[config.mk]
export PLATFORM = ihp-sg13g2
export DESIGN_NAME = grant_burst_mux
export DESIGN_NICKNAME = d
export VERILOG_FILES = /design/src/rtl/grant_burst_mux.sv
export SDC_FILE = /design/constraint.sdc
export NUM_CORES = 1
export LEC_CHECK = 0
export BUFFER_PORTS_ARGS = -buffer_cell sg13g2_buf_2
export CORE_MARGIN = 22
export CORE_UTILIZATION = 35
export DETAILED_ROUTE_END_ITERATION = 16
export RECOVER_POWER = 50
export SYNTH_ARGS = -nofsm -noshare
export SYNTH_HDL_FRONTEND = slang
export SYNTH_SLANG_ARGS = --single-unit
[constraint.sdc]
create_clock -name clk -period 1.4 [get_ports clk]
set_clock_uncertainty 0.2 [all_clocks]
set_input_delay 0.21 -clock clk [delete_from_list [all_inputs] [get_ports clk]]
set_output_delay 0.21 -clock clk [all_outputs]
set_load 0.01 [all_outputs]
[src/rtl/grant_burst_mux.sv]
// grant_burst_mux: locks onto the requester named by a one-hot arbiter grant,
// moves exactly BurstLen beats from it to one shared valid/ready output port,
// then pulses that requester's done strobe before accepting a new grant.
module grant_burst_mux #(
    parameter int NumReq   = 3,
    parameter int DataW    = 8,
    parameter int BurstLen = 4
) (
    input  logic                                        clk,
    input  logic                                        rstN,
    input  logic [NumReq-1:0]                           grant_in,
    input  logic [NumReq*DataW-1:0]                     req_data,
    input  logic [NumReq-1:0]                           req_valid,
    output logic [NumReq-1:0]                           req_ready,
    output logic [DataW-1:0]                            out_data,
    output logic                                        out_valid,
    input  logic                                        out_ready,
    output logic [((NumReq > 1) ? $clog2(NumReq) : 1)-1:0] out_src,
    output logic                                        out_last,
    output logic [NumReq-1:0]                           done_out,
    output logic                                        busy,
    output logic                                        grant_err
);

    localparam int SrcW = (NumReq > 1) ? $clog2(NumReq) : 1;
    localparam int CntW = $clog2(BurstLen + 1);
    localparam logic [CntW-1:0] LastCnt = CntW'(BurstLen);

    typedef enum logic [1:0] {IDLE, XFER, DRAIN, DONE} state_t;

    state_t              state_q, state_d;
    logic [CntW-1:0]     cnt_q, cnt_d;
    logic [SrcW-1:0]     src_q, src_d;
    logic [DataW-1:0]    data_q, data_d;
    logic                valid_q, valid_d;
    logic                last_q, last_d;
    logic                busy_q, busy_d;
    logic [NumReq-1:0]   done_q, done_d;
    logic                gerr_q, gerr_d;

    logic [SrcW-1:0]     grant_idx;
    logic                grant_one;
    logic                grant_multi;
    logic [DataW-1:0]    own_data;
    logic                own_valid;
    logic                own_ready;
    logic [NumReq-1:0]   own_onehot;
    logic [CntW-1:0]     cnt_inc;
    logic                accept;

    // Decode the arbiter grant: owner index, and whether it is one-hot or multi-hot.
    always_comb begin
        grant_idx = '0;
        for (int i = 0; i < NumReq; i++) begin
            if (grant_in[i]) grant_idx = SrcW'(i);
        end
        grant_one   = $onehot(grant_in);
        grant_multi = (grant_in != '0) && !grant_one;
    end

    // Select the locked owner's payload/valid and drive its ready; other readies stay low.
    always_comb begin
        own_data   = '0;
        own_valid  = 1'b0;
        own_onehot = '0;
        for (int i = 0; i < NumReq; i++) begin
            if (src_q == SrcW'(i)) begin
                own_data      = req_data[i*DataW +: DataW];
                own_valid     = req_valid[i];
                own_onehot[i] = 1'b1;
            end
        end
        own_ready = (state_q == XFER) && (!valid_q || out_ready) && (cnt_q < LastCnt);
        req_ready = own_ready ? own_onehot : '0;
        accept    = own_valid && own_ready;
        cnt_inc   = cnt_q + CntW'(1);
    end

    // Burst sequencing: next state, output register and completion strobes.
    always_comb begin
        state_d = state_q;
        cnt_d   = cnt_q;
        src_d   = src_q;
        data_d  = data_q;
        valid_d = valid_q;
        last_d  = last_q;
        busy_d  = busy_q;
        done_d  = '0;
        gerr_d  = 1'b0;
        unique case (state_q)
            IDLE: begin
                cnt_d = '0;
                if (grant_one) begin
                    src_d   = grant_idx;
                    busy_d  = 1'b1;
                    state_d = XFER;
                end else if (grant_multi) begin
                    gerr_d = 1'b1;
                end
            end
            XFER: begin
                if (accept) begin
                    // A new beat overwrites the register even if the old one is leaving now.
                    data_d  = own_data;
                    valid_d = 1'b1;
                    cnt_d   = cnt_inc;
                    last_d  = (cnt_inc == LastCnt);
                    if (cnt_inc == LastCnt) state_d = DRAIN;
                end else if (valid_q && out_ready) begin
                    valid_d = 1'b0;
                    last_d  = 1'b0;
                end
            end
            DRAIN: begin
                if (valid_q && out_ready) begin
                    valid_d = 1'b0;
                    last_d  = 1'b0;
                    if (last_q) begin
                        state_d = DONE;
                        done_d  = own_onehot;
                    end
                end
            end
            DONE: begin
                // Grant deliberately not sampled here so the arbiter sees done first.
                busy_d  = 1'b0;
                state_d = IDLE;
            end
            default: state_d = IDLE;
        endcase
    end

    // State and output registers; reset abandons any burst in flight.
    always_ff @(posedge clk or negedge rstN) begin
        if (!rstN) begin
            state_q <= IDLE;
            cnt_q   <= '0;
            src_q   <= '0;
            data_q  <= '0;
            valid_q <= 1'b0;
            last_q  <= 1'b0;
            busy_q  <= 1'b0;
            done_q  <= '0;
            gerr_q  <= 1'b0;
        end else begin
            state_q <= state_d;
            cnt_q   <= cnt_d;
            src_q   <= src_d;
            data_q  <= data_d;
            valid_q <= valid_d;
            last_q  <= last_d;
            busy_q  <= busy_d;
            done_q  <= done_d;
            gerr_q  <= gerr_d;
        end
    end

    assign out_data  = data_q;
    assign out_valid = valid_q;
    assign out_last  = last_q;
    assign out_src   = src_q;
    assign done_out  = done_q;
    assign busy      = busy_q;
    assign grant_err = gerr_q;

endmodule

==> out/metrics.csv, run 1 <==
stage,metric,value,unit
placed_design,hpwlAfterDp,4.09,mm
floorplanning,tap_cells,0,
route,drc_errors,0,
route,wl_per_cell,26.0,µm
worst_setup_path,r2r-end,out_data[0],
synth,postSynthCellCount,121,
synth,synthesis.nets,154,
synth,synth_cell_type_count,23,
timing,drv_fanout,0,
run_status,status,"finished, final reports clean",
clock_tree,numCtsBuffers,5,
global_route,grt_max_degree,9,
cells_and_area,nNetsFinal,222,
timing,timing.final.hold_violations,0,
hold_path,hp-start,grant_in[1],
floorplanning,die_y,121,µm
worst_setup_path,r2r_slack,0.10,ns
global_route,track_usage,4.77,%
worst_setup_path,r2r_start,state_q[0],
timing,fin_crit_sh,94.6,%
worst_setup_path,cp_data_arrival_time,0.91,ns
worst_setup_path,reg2reg_depth,6,
hold_path,holdPathStages,3,
route,wl,4.92,mm
clock_tree,cts_root_buf,buf_4,
worst_setup_path,startpoint_type,flop,
route,drt-pass1-iter-count,4,
synth,ys_seq_area_share,51.9,%
worst_setup_path,crit_type,flop to output port,
clock_tree,cts_tree,done,
clock_tree,cts.htree.levels,2,
clock_tree,clkSinkCount,22,
clock_tree,clk_pin_slew_worst_paths,0.04,ns
placed_design,gp_congestion,0.542,
hold_path,holdPathEnd,out_src[0],
global_route,first_global_vias,1162,
cells_and_area,nFillCells,368,
floorplanning,ios,53,
timing,fin_ws,0.0753,ns
floorplanning,dieArea,0.0146,mm²
clock_tree,clock_path_buffers,2,
timing,fmax,755,MHz
job,drv_cap,0,
placed_design,portBuffers,52,
hold_path,hold_class,input pin to flop,
clock_tree,clk_latency,0.19,ns
route,drtAntennaViolNets,0,
cells_and_area,finish.utilization,46.1,%
route,vias_per_cell,5.53,
cells_and_area,antenna_cells,0,
route,first_iter_violations,34,
global_route,antenna_found_initial,0,
timing,relSlewSlack,90.2,%
global_route,grt_first_pass_wirelength,7.32,mm
timing,drv_slew,0,
cells_and_area,drive_above_1_share,29.1,%
worst_setup_path,worst_setup_path_end_kind,output port,
timing,setup_viol,0,
timing,worst_pin_slew,0.247,ns
synth,synth-seq-cells,22,
synth,postSynthAreaPerCell,17.2,µm²
power,p_leak,207,nW
power,ir_drop,0.00475,V
floorplanning,core_area,0.00581,mm²
floorplanning,initial_core_util,35.8,%
placed_design,post-place-ws,0.0329,ns
floorplanning,rows,20,
global_route,grt-ovfl-total,0,
timing,period_needed,1.32,ns
worst_setup_path,required,0.99,ns
synth,syn_area,0.00208,mm²
power,power.density,898,mW/mm²
route,vias,1045,
synth,ys_warn_count,1,
floorplanning,die_x,121,µm
cells_and_area,areaGrowthSynthToFinish,28.8,%
worst_setup_path,crit_fanout,5,
==> sequential cells by signal, summed over array words and instances (netlist names) <==
register and cells:
out_data 8, cnt_q 3, done_out 3, out_src 2
state_q 2, busy 1, grant_err 1, out_last 1
out_valid 1
==> metal layers <==
layer	wire, µm	global-route usage (%)	part of all wire [%]
Metal5	0	0	0
Metal2	2660	11.7	54
Metal3	2230	7.91	45
Metal4	36	0	0.73
==> cell families (layout without fill, tap and decap cells) <==
kind of cell,after synthesis,count (layout),share of synthesized area [%]
simple gates,46,46,19.0
compound gates,30,30,13.5
flops,22,22,51.9
mux,12,12,10.5
buf+inv,9,77,3.67
xor+xnor,2,2,1.40
==> cells in the mapped netlist <==
| cell | n | area, µm² |
|---|---|---|
| buf_2 | 1 | 9.07 |
| or2_2 | 1 | 10.9 |
| buf_8 | 1 | 23.6 |
| nand2_1 | 15 | 109 |
| nand3_1 | 1 | 9.07 |
| nand2b_1 | 3 | 27.2 |
| nor2_1 | 6 | 43.5 |
| nor3_1 | 5 | 45.4 |
| a21o_1 | 2 | 25.4 |
| xor2_1 | 1 | 14.5 |
| nand4_1 | 1 | 10.9 |
| o21ai_1 | 17 | 154 |
| mux2_1 | 12 | 218 |
| or4_1 | 1 | 14.5 |
| nor2_2 | 1 | 10.9 |
| nor2b_1 | 11 | 99.8 |
| a21oi_1 | 10 | 90.7 |
| nor2b_2 | 1 | 12.7 |
| dfrbpq_1 | 22 | 1080 |
| inv_1 | 4 | 21.8 |
| buf_1 | 3 | 21.8 |
| a22oi_1 | 1 | 10.8 |
| xnor2_1 | 1 | 14.5 |
==> cells in the final DEF, fill, tap and decap left out <==
cell / instances
a21o_1: 2
a21oi_1: 10
a22oi_1: 1
buf_1: 21
buf_2: 44
buf_4: 6
dfrbpq_1: 20
dfrbpq_2: 2
inv_1: 6
mux2_1: 12
nand2_1: 15
nand2b_1: 3
nand3_1: 1
nand4_1: 1
nor2_1: 6
nor2_2: 1
nor2b_1: 11
nor2b_2: 1
nor3_1: 5
o21ai_1: 17
or2_2: 1
or4_1: 1
xnor2_1: 1
xor2_1: 1
==> critical path, cell delays in order (launching register included) <==
cell and delay, ns:
dfrbpq_2 0.21, nor2b_2 0.13, nand3_1 0.13, buf_1 0.11, nor2_1 0.06, buf_2 0.09
==> where the power goes <==
| group | total, W | internal [W] | switching, W |
|---|---|---|---|
| logic | 0.000892 | 0.000437 | 0.000455 |
| clock network | 0.000276 | 0.000136 | 0.000140 |
| registers | 0.00123 | 0.00115 | 0.0000861 |
| total | 0.00240 | 0.00172 | 0.000680 |
==> worst max path at each step <==
stage               start            to  slack (ns)  cells past startpoint
2_1_floorplan  out_src[0]   out_data[1]        0.16                      6
5_1_grt        state_q[0]  req_ready[1]      -0.009                      5
6_report       state_q[0]  req_ready[2]        0.08                      5
4_1_cts        out_src[1]  req_ready[0]       0.005                      4
3_3_place_gp   state_q[0]   out_data[2]        0.10                      5
3_5_place_dp   state_q[0]   out_data[1]        0.03                      5
==> cell type report <==
| type | count | area, µm² | area share, % |
|---|---|---|---|
| clock buffer | 5 | 72.6 | 2.71 |
| sequential | 22 | 1080 | 40.4 |
| timing repair buffer | 66 | 566 | 21.2 |
| multi-input combinational | 90 | 922 | 34.5 |
| inverter | 4 | 21.8 | 0.814 |
| clock inverter | 2 | 10.9 | 0.407 |
==> what timing repair did <==
item                                    in CTS  in global routing
setup buffers                                1                  1
endpoints found under the setup margin       3                 12
pin swaps                                    1                  1
resized for setup                            0                  4
hold buffers                                 0                  0
==> stage by stage <==
stage                     instances  total power (W)  instance area [µm²]  TNS (ns)  hold slack (ns)
after global placement          180          0.00210                 2580         0           0.0818
final                           189          0.00240                 2670         0           0.0193
after floorplan                 121          0.00180                 2080         0           0.0732
after global routing            189          0.00255                 2670   -0.0183           0.0170
after CTS                       188          0.00241                 2670         0           0.0144
after detailed placement        180          0.00212                 2580         0           0.0919
No activity file was read; power rests on OpenSTA's default activity.
==> run 2, diff against run 1 <==
- ABC_AREA: default -> 1
==> out/metrics.csv, run 2 <==
stage,metric,value,unit
worst_setup_path,cp_slowest_stage_delay,0.22,ns
cells_and_area,seqCellArea,0.00108,mm²
cells_and_area,areaGrowthSynthToFinish,28.9,%
synth,synthesis.nets,156,
global_route,antenna_found_initial,0,
floorplanning,die_y,119,µm
timing,worst_pin_slew,0.204,ns
route,wl,4.64,mm
route,drtAntennaViolNets,0,
floorplanning,die_x,119,µm
worst_setup_path,crit_fanout,4,
timing,rsz0062_at_grt,false,
floorplanning,dieArea,0.0143,mm²
synth,ys_top_cells_by_count,"22 x dfrbpq_1, 19 x nor2_1, 14 x nand2_1, 12 x nor2b_1",
timing,drv_fanout,0,
floorplanning,initial_core_util,37.0,%
clock_tree,cts.htree.levels,2,
synth,synth.most_common_cell,dfrbpq_1,
synth,postSynthCellCount,123,
route,vias_per_cell,5.35,
route,first_iter_violations,55,
placed_design,portBuffers,52,
power,fin_total_pwr,0.00232,W
timing,setup_viol,0,
timing,timing.final.hold_violations,0,
synth,ys_seq_area_share,54.1,%
worst_setup_path,required,0.99,ns
clock_tree,clk_latency,0.19,ns
job,drv_cap,0,
clock_tree,clk_pin_slew_worst_paths,0.04,ns
timing,finalSetupTns,0,ns
route,drt-metal2-wl,2.82,mm
route,wl_per_cell,24.5,µm
placed_design,dpl_cell_area,0.00250,mm²
cells_and_area,final_common_cell,buf_2,
timing,fmax,778,MHz
worst_setup_path,cp_data_arrival_time,0.88,ns
timing,drv_slew,0,
global_route,grt-ovfl-total,0,
worst_setup_path,worst_setup_path_end_kind,output port,
route,drc_errors,0,
timing,period_needed,1.29,ns
clock_tree,clock_path_buffers,2,
cells_and_area,drive_above_1_share,29.6,%
cells_and_area,antenna_cells,0,
timing,fin_crit_sh,91.8,%
synth,synth_cell_type_count,21,
cells_and_area,largest_reg_flops,8,
clock_tree,cts_tree,done,
worst_setup_path,slowest_stage,dfrbpq_1,
timing,relSlewSlack,91.8,%
floorplanning,ios,53,
synth,yosys.area.top_type,dfrbpq_1,
worst_setup_path,crit_chain,inv_1 > nor2_1 > buf_1 > and2_1 > buf_2,
worst_setup_path,startpoint_type,flop,
cells_and_area,fin_area,0.00257,mm²
run_status,status,"finished, final reports clean",
floorplanning,rows,19,
power,p_leak,186,nW
floorplanning,tap_cells,0,
worst_setup_path,crit_type,flop to output port,
placed_design,gp_congestion,0.555,
cells_and_area,mostFrequentLayoutCells,"42 x buf_2, 22 x dfrbpq_1, 20 x buf_1",
synth,synth_top_flop_cell,dfrbpq_1,
power,ir_drop,0.00693,V
global_route,track_usage,4.78,%
global_route,first_global_vias,1104,
route,drt-pass1-iter-count,4,
clock_tree,cts.hold.buffers_added,0,
route,vias,1012,
placed_design,hpwlAfterDp,3.97,mm
synth,syn_area,0.00199,mm²
global_route,grt_first_pass_wirelength,7.37,mm
cells_and_area,nNetsFinal,222,
synth,netlist.area_leader.share,54.1,%
synth,postSynthAreaPerCell,16.2,µm²
global_route,grt_max_degree,9,
route,wl_metal3,1.79,mm
clock_tree,cts_root_buf,buf_4,
clock_tree,numCtsBuffers,5,
clock_tree,clkSinkCount,22,
route,dr_wl_metal4,24,µm
synth,ys_warn_count,1,
cells_and_area,nFillCells,337,
power,power.density,904,mW/mm²
cells_and_area,multi_input_area,807,µm²
synth,yosys-top-cells-area,"dfrbpq_1 54%, nor2_1 6.9%, a221oi_1 5.8%",
floorplanning,core_area,0.00538,mm²
synth,synth-seq-cells,22,
hold_path,hold_class,input pin to flop,
run 2: per-stage QoR:
| step | hold WS, ns | util, % | setup WS [ns] | cells |
|---|---|---|---|---|
| after floorplan | 0.0797 | - | 0.329 | 123 |
| after global placement | 0.0808 | 46.4 | 0.137 | 182 |
| after detailed placement | 0.0958 | 46.4 | 0.119 | 182 |
| after CTS | 0.0285 | 48.0 | 0.0134 | 189 |
| after global routing | 0.0271 | 47.7 | 0.0125 | 189 |
| final | 0.0365 | 47.7 | 0.114 | 189 |
run 2: critical path, delay by kind of cell (launching register included):
family | cells | cell delay, ns
AND/OR/NAND/NOR | 2 | 0.18
buffers and inverters | 3 | 0.29
flip-flops | 1 | 0.22
run 2: final cells by class:
class | count | share of cell area (%)
Clock inverter | 2 | 0.424
Multi-Input combinational cell | 87 | 31.5
Sequential cell | 22 | 42.0
Timing Repair Buffer | 62 | 20.5
Clock buffer | 5 | 2.83
Inverter | 11 | 2.76
run 2: metal layers:
layer   vias to the layer above  global-route usage [%]  share of wire [%]
Metal1                      561                       -                  -
Metal2                      445                    13.7                 61
Metal5                        -                       0                  0
Metal4                        0                       0               0.52
Metal3                        6                    6.42                 39
run 2: cells by family after synthesis:
logic type / synth area share (%)
and+or+nand+nor: 26.0
AOI/OAI and AO/OA: 13.5
DFF: 54.1
buffers and inverters: 5.47
muxes: 0.912
run 2: worst paths after layout:
kind / from / endpoint / slack, ns / cells past startpoint
max: out_src[0] / req_ready[1] / 0.11 / 5
min: grant_in[2] / out_src[1] / 0.04 / 2
max reg2reg: out_src[0] / out_data[1] / 0.13 / 9
min reg2reg: out_data[4] / out_data[4] / 0.11 / 2
max in group asynchronous: rstN / done_out[1] / 0.62 / 2
min in group asynchronous: rstN / grant_err / 0.15 / 1
run 2: timing repair:
| action | in CTS | in global routing |
|---|---|---|
| setup buffers | 0 | 0 |
| setup endpoints to repair | 0 | 4 |
| resized for setup | 0 | 2 |
run 2: power breakdown:
group          internal (W)  switching, W  total [W]
logic              0.000328      0.000452   0.000781
registers           0.00118     0.0000917    0.00127
clock network      0.000136      0.000135   0.000271
==> run 3, diff against run 2 <==
- CELL_PAD_IN_SITES_DETAIL_PLACEMENT: default -> 1
- CELL_PAD_IN_SITES_GLOBAL_PLACEMENT: default -> 1
- PLACE_DENSITY_LB_ADDON: default -> 0.1
==> out/metrics.csv, run 3 (synthesized netlist as in run 2, its figures left out) <==
stage,metric,value,unit
hold_path,hold_class,input pin to flop,
global_route,grt_first_pass_wirelength,7.69,mm
global_route,first_global_vias,1186,
cells_and_area,antenna_cells,0,
route,dr_wl_metal4,45,µm
timing,finalSetupTns,0,ns
timing,fin_crit_sh,92.0,%
worst_setup_path,crit_chain,inv_4 > nand2_2 > nor3_2 > and2_1 > buf_2,
cells_and_area,largest_reg_flops,8,
clock_tree,clk_latency,0.19,ns
floorplanning,dieArea,0.0143,mm²
worst_setup_path,worst_setup_path_end_kind,output port,
clock_tree,clkSinkCount,22,
global_route,grtUsagemetal3,8.32,%
placed_design,dpl_cell_area,0.00250,mm²
worst_setup_path,crit_type,flop to output port,
floorplanning,ios,53,
placed_design,gp_congestion,0.524,
clock_tree,clock_path_buffers,2,
route,wl_per_cell,26.7,µm
placed_design,hpwlAfterDp,4.25,mm
global_route,track_usage,5.07,%
power,power.density,914,mW/mm²
worst_setup_path,startpoint_type,flop,
clock_tree,ctsResizeCount,0,
cells_and_area,areaGrowthSynthToFinish,28.8,%
cells_and_area,nNetsFinal,222,
global_route,grt_max_degree,9,
route,vias_per_cell,5.34,
floorplanning,die_y,119,µm
global_route,use_metal2,12.5,%
timing,worst_pin_slew,0.231,ns
clock_tree,cts_root_buf,buf_4,
worst_setup_path,slowest_stage,dfrbpq_1,
timing,period_needed,1.29,ns
cells_and_area,finish.utilization,47.7,%
cells_and_area,final_common_cell,buf_2,
route,drc_errors,0,
timing,drv_slew,0,
route,first_iter_violations,34,
run_status,status,"finished, final reports clean",
timing,drv_fanout,0,
clock_tree,clk_pin_slew_worst_paths,0.04,ns
placed_design,portBuffers,52,
clock_tree,cts.htree.levels,2,
timing,fmax,776,MHz
worst_setup_path,cp_slowest_stage_delay,0.20,ns
power,p_leak,172,nW
cells_and_area,mostFrequentLayoutCells,"43 x buf_2, 22 x dfrbpq_1, 19 x nor2_1, 19 x buf_1, 14 x nand2_1",
worst_setup_path,crit_fanout,5,
route,vias,1010,
worst_setup_path,cp_data_arrival_time,0.88,ns
timing,timing.final.hold_violations,0,
timing,relSlewSlack,90.8,%
floorplanning,die_x,119,µm
route,drtAntennaViolNets,0,
clock_tree,cts.hold.buffers_added,0,
global_route,gr-usage-metal4,0,%
global_route,grt_busiest_layer,Metal2,
cells_and_area,fin_area,0.00256,mm²
clock_tree,numCtsBuffers,5,
power,ir_drop,0.00526,V
job,drv_cap,0,
global_route,grt-ovfl-total,0,
floorplanning,rows,19,
clock_tree,cts_tree,done,
floorplanning,core_area,0.00538,mm²
global_route,antenna_found_initial,0,
floorplanning,tap_cells,0,
route,wl,5.04,mm
route,wl_metal3,2.24,mm
power,fin_total_pwr,0.00234,W
timing,rsz0062_at_grt,false,
worst_setup_path,required,0.99,ns
floorplanning,initial_core_util,37.0,%
clock_tree,cts_setup_buffers,0,
route,drt-metal2-wl,2.76,mm
timing,setup_viol,0,
route,drt-pass1-iter-count,4,
cells_and_area,drive_above_1_share,29.6,%
## run 3: cell types whose count changed in the layout (fill, tap and decap cells not counted)
| cell | previous run | this run |
|---|---|---|
| buf_1 | 20 | 19 |
| buf_2 | 42 | 43 |
| nor2_1 | 18 | 19 |
| nor2_2 | 2 | 1 |
## run 3: layout make-up
class	count	area, µm²
fillers	393	2810
flip-flops and latches	22	1080
multi-input cells	87	804
repair buffers	62	528
clock buffers	5	72.6
inverters	11	70.8
clock inverters	2	10.9
## run 3: worst max-delay path: cells and delay by family, from the launching register on
kind	cells	cell delay, ns
flip-flops	1	0.20
AND/OR/NAND/NOR	3	0.37
buffers and inverters	2	0.12
## run 3: path summary, 6_finish.rpt
check	cells past startpoint	startpoint	slack (ns)	end
max reg2reg	9	out_src[0]	0.15	out_data[3]
min	2	grant_in[2]	0.03	out_src[1]
min reg2reg	2	busy	0.10	busy
min in group asynchronous	1	rstN	0.16	out_data[5]
max	5	state_q[1]	0.11	req_ready[0]
max in group asynchronous	2	rstN	0.54	out_data[4]
## run 3: power by group
| part | internal [W] | total [W] | switching, W |
|---|---|---|---|
| combinational | 0.000330 | 0.000805 | 0.000475 |
| sequential | 0.00117 | 0.00126 | 0.0000864 |
| clock | 0.000136 | 0.000276 | 0.000140 |
## run 3: stage by stage
step	instances	setup WS, ns	hold WS (ns)
finish	189	0.111	0.0289
global route	189	0.0347	0.0198
CTS	189	0.0916	0.0229
detailed placement	182	0.102	0.0900
global placement	182	0.192	0.0816
floorplan	123	0.329	0.0797
## run 3: layer usage
| metal | part of all wire, % | vias up |
|---|---|---|
| Metal5 | 0 | - |
| Metal4 | 0.89 | 0 |
| Metal3 | 44 | 13 |
| Metal2 | 55 | 435 |
| Metal1 | - | 562 |
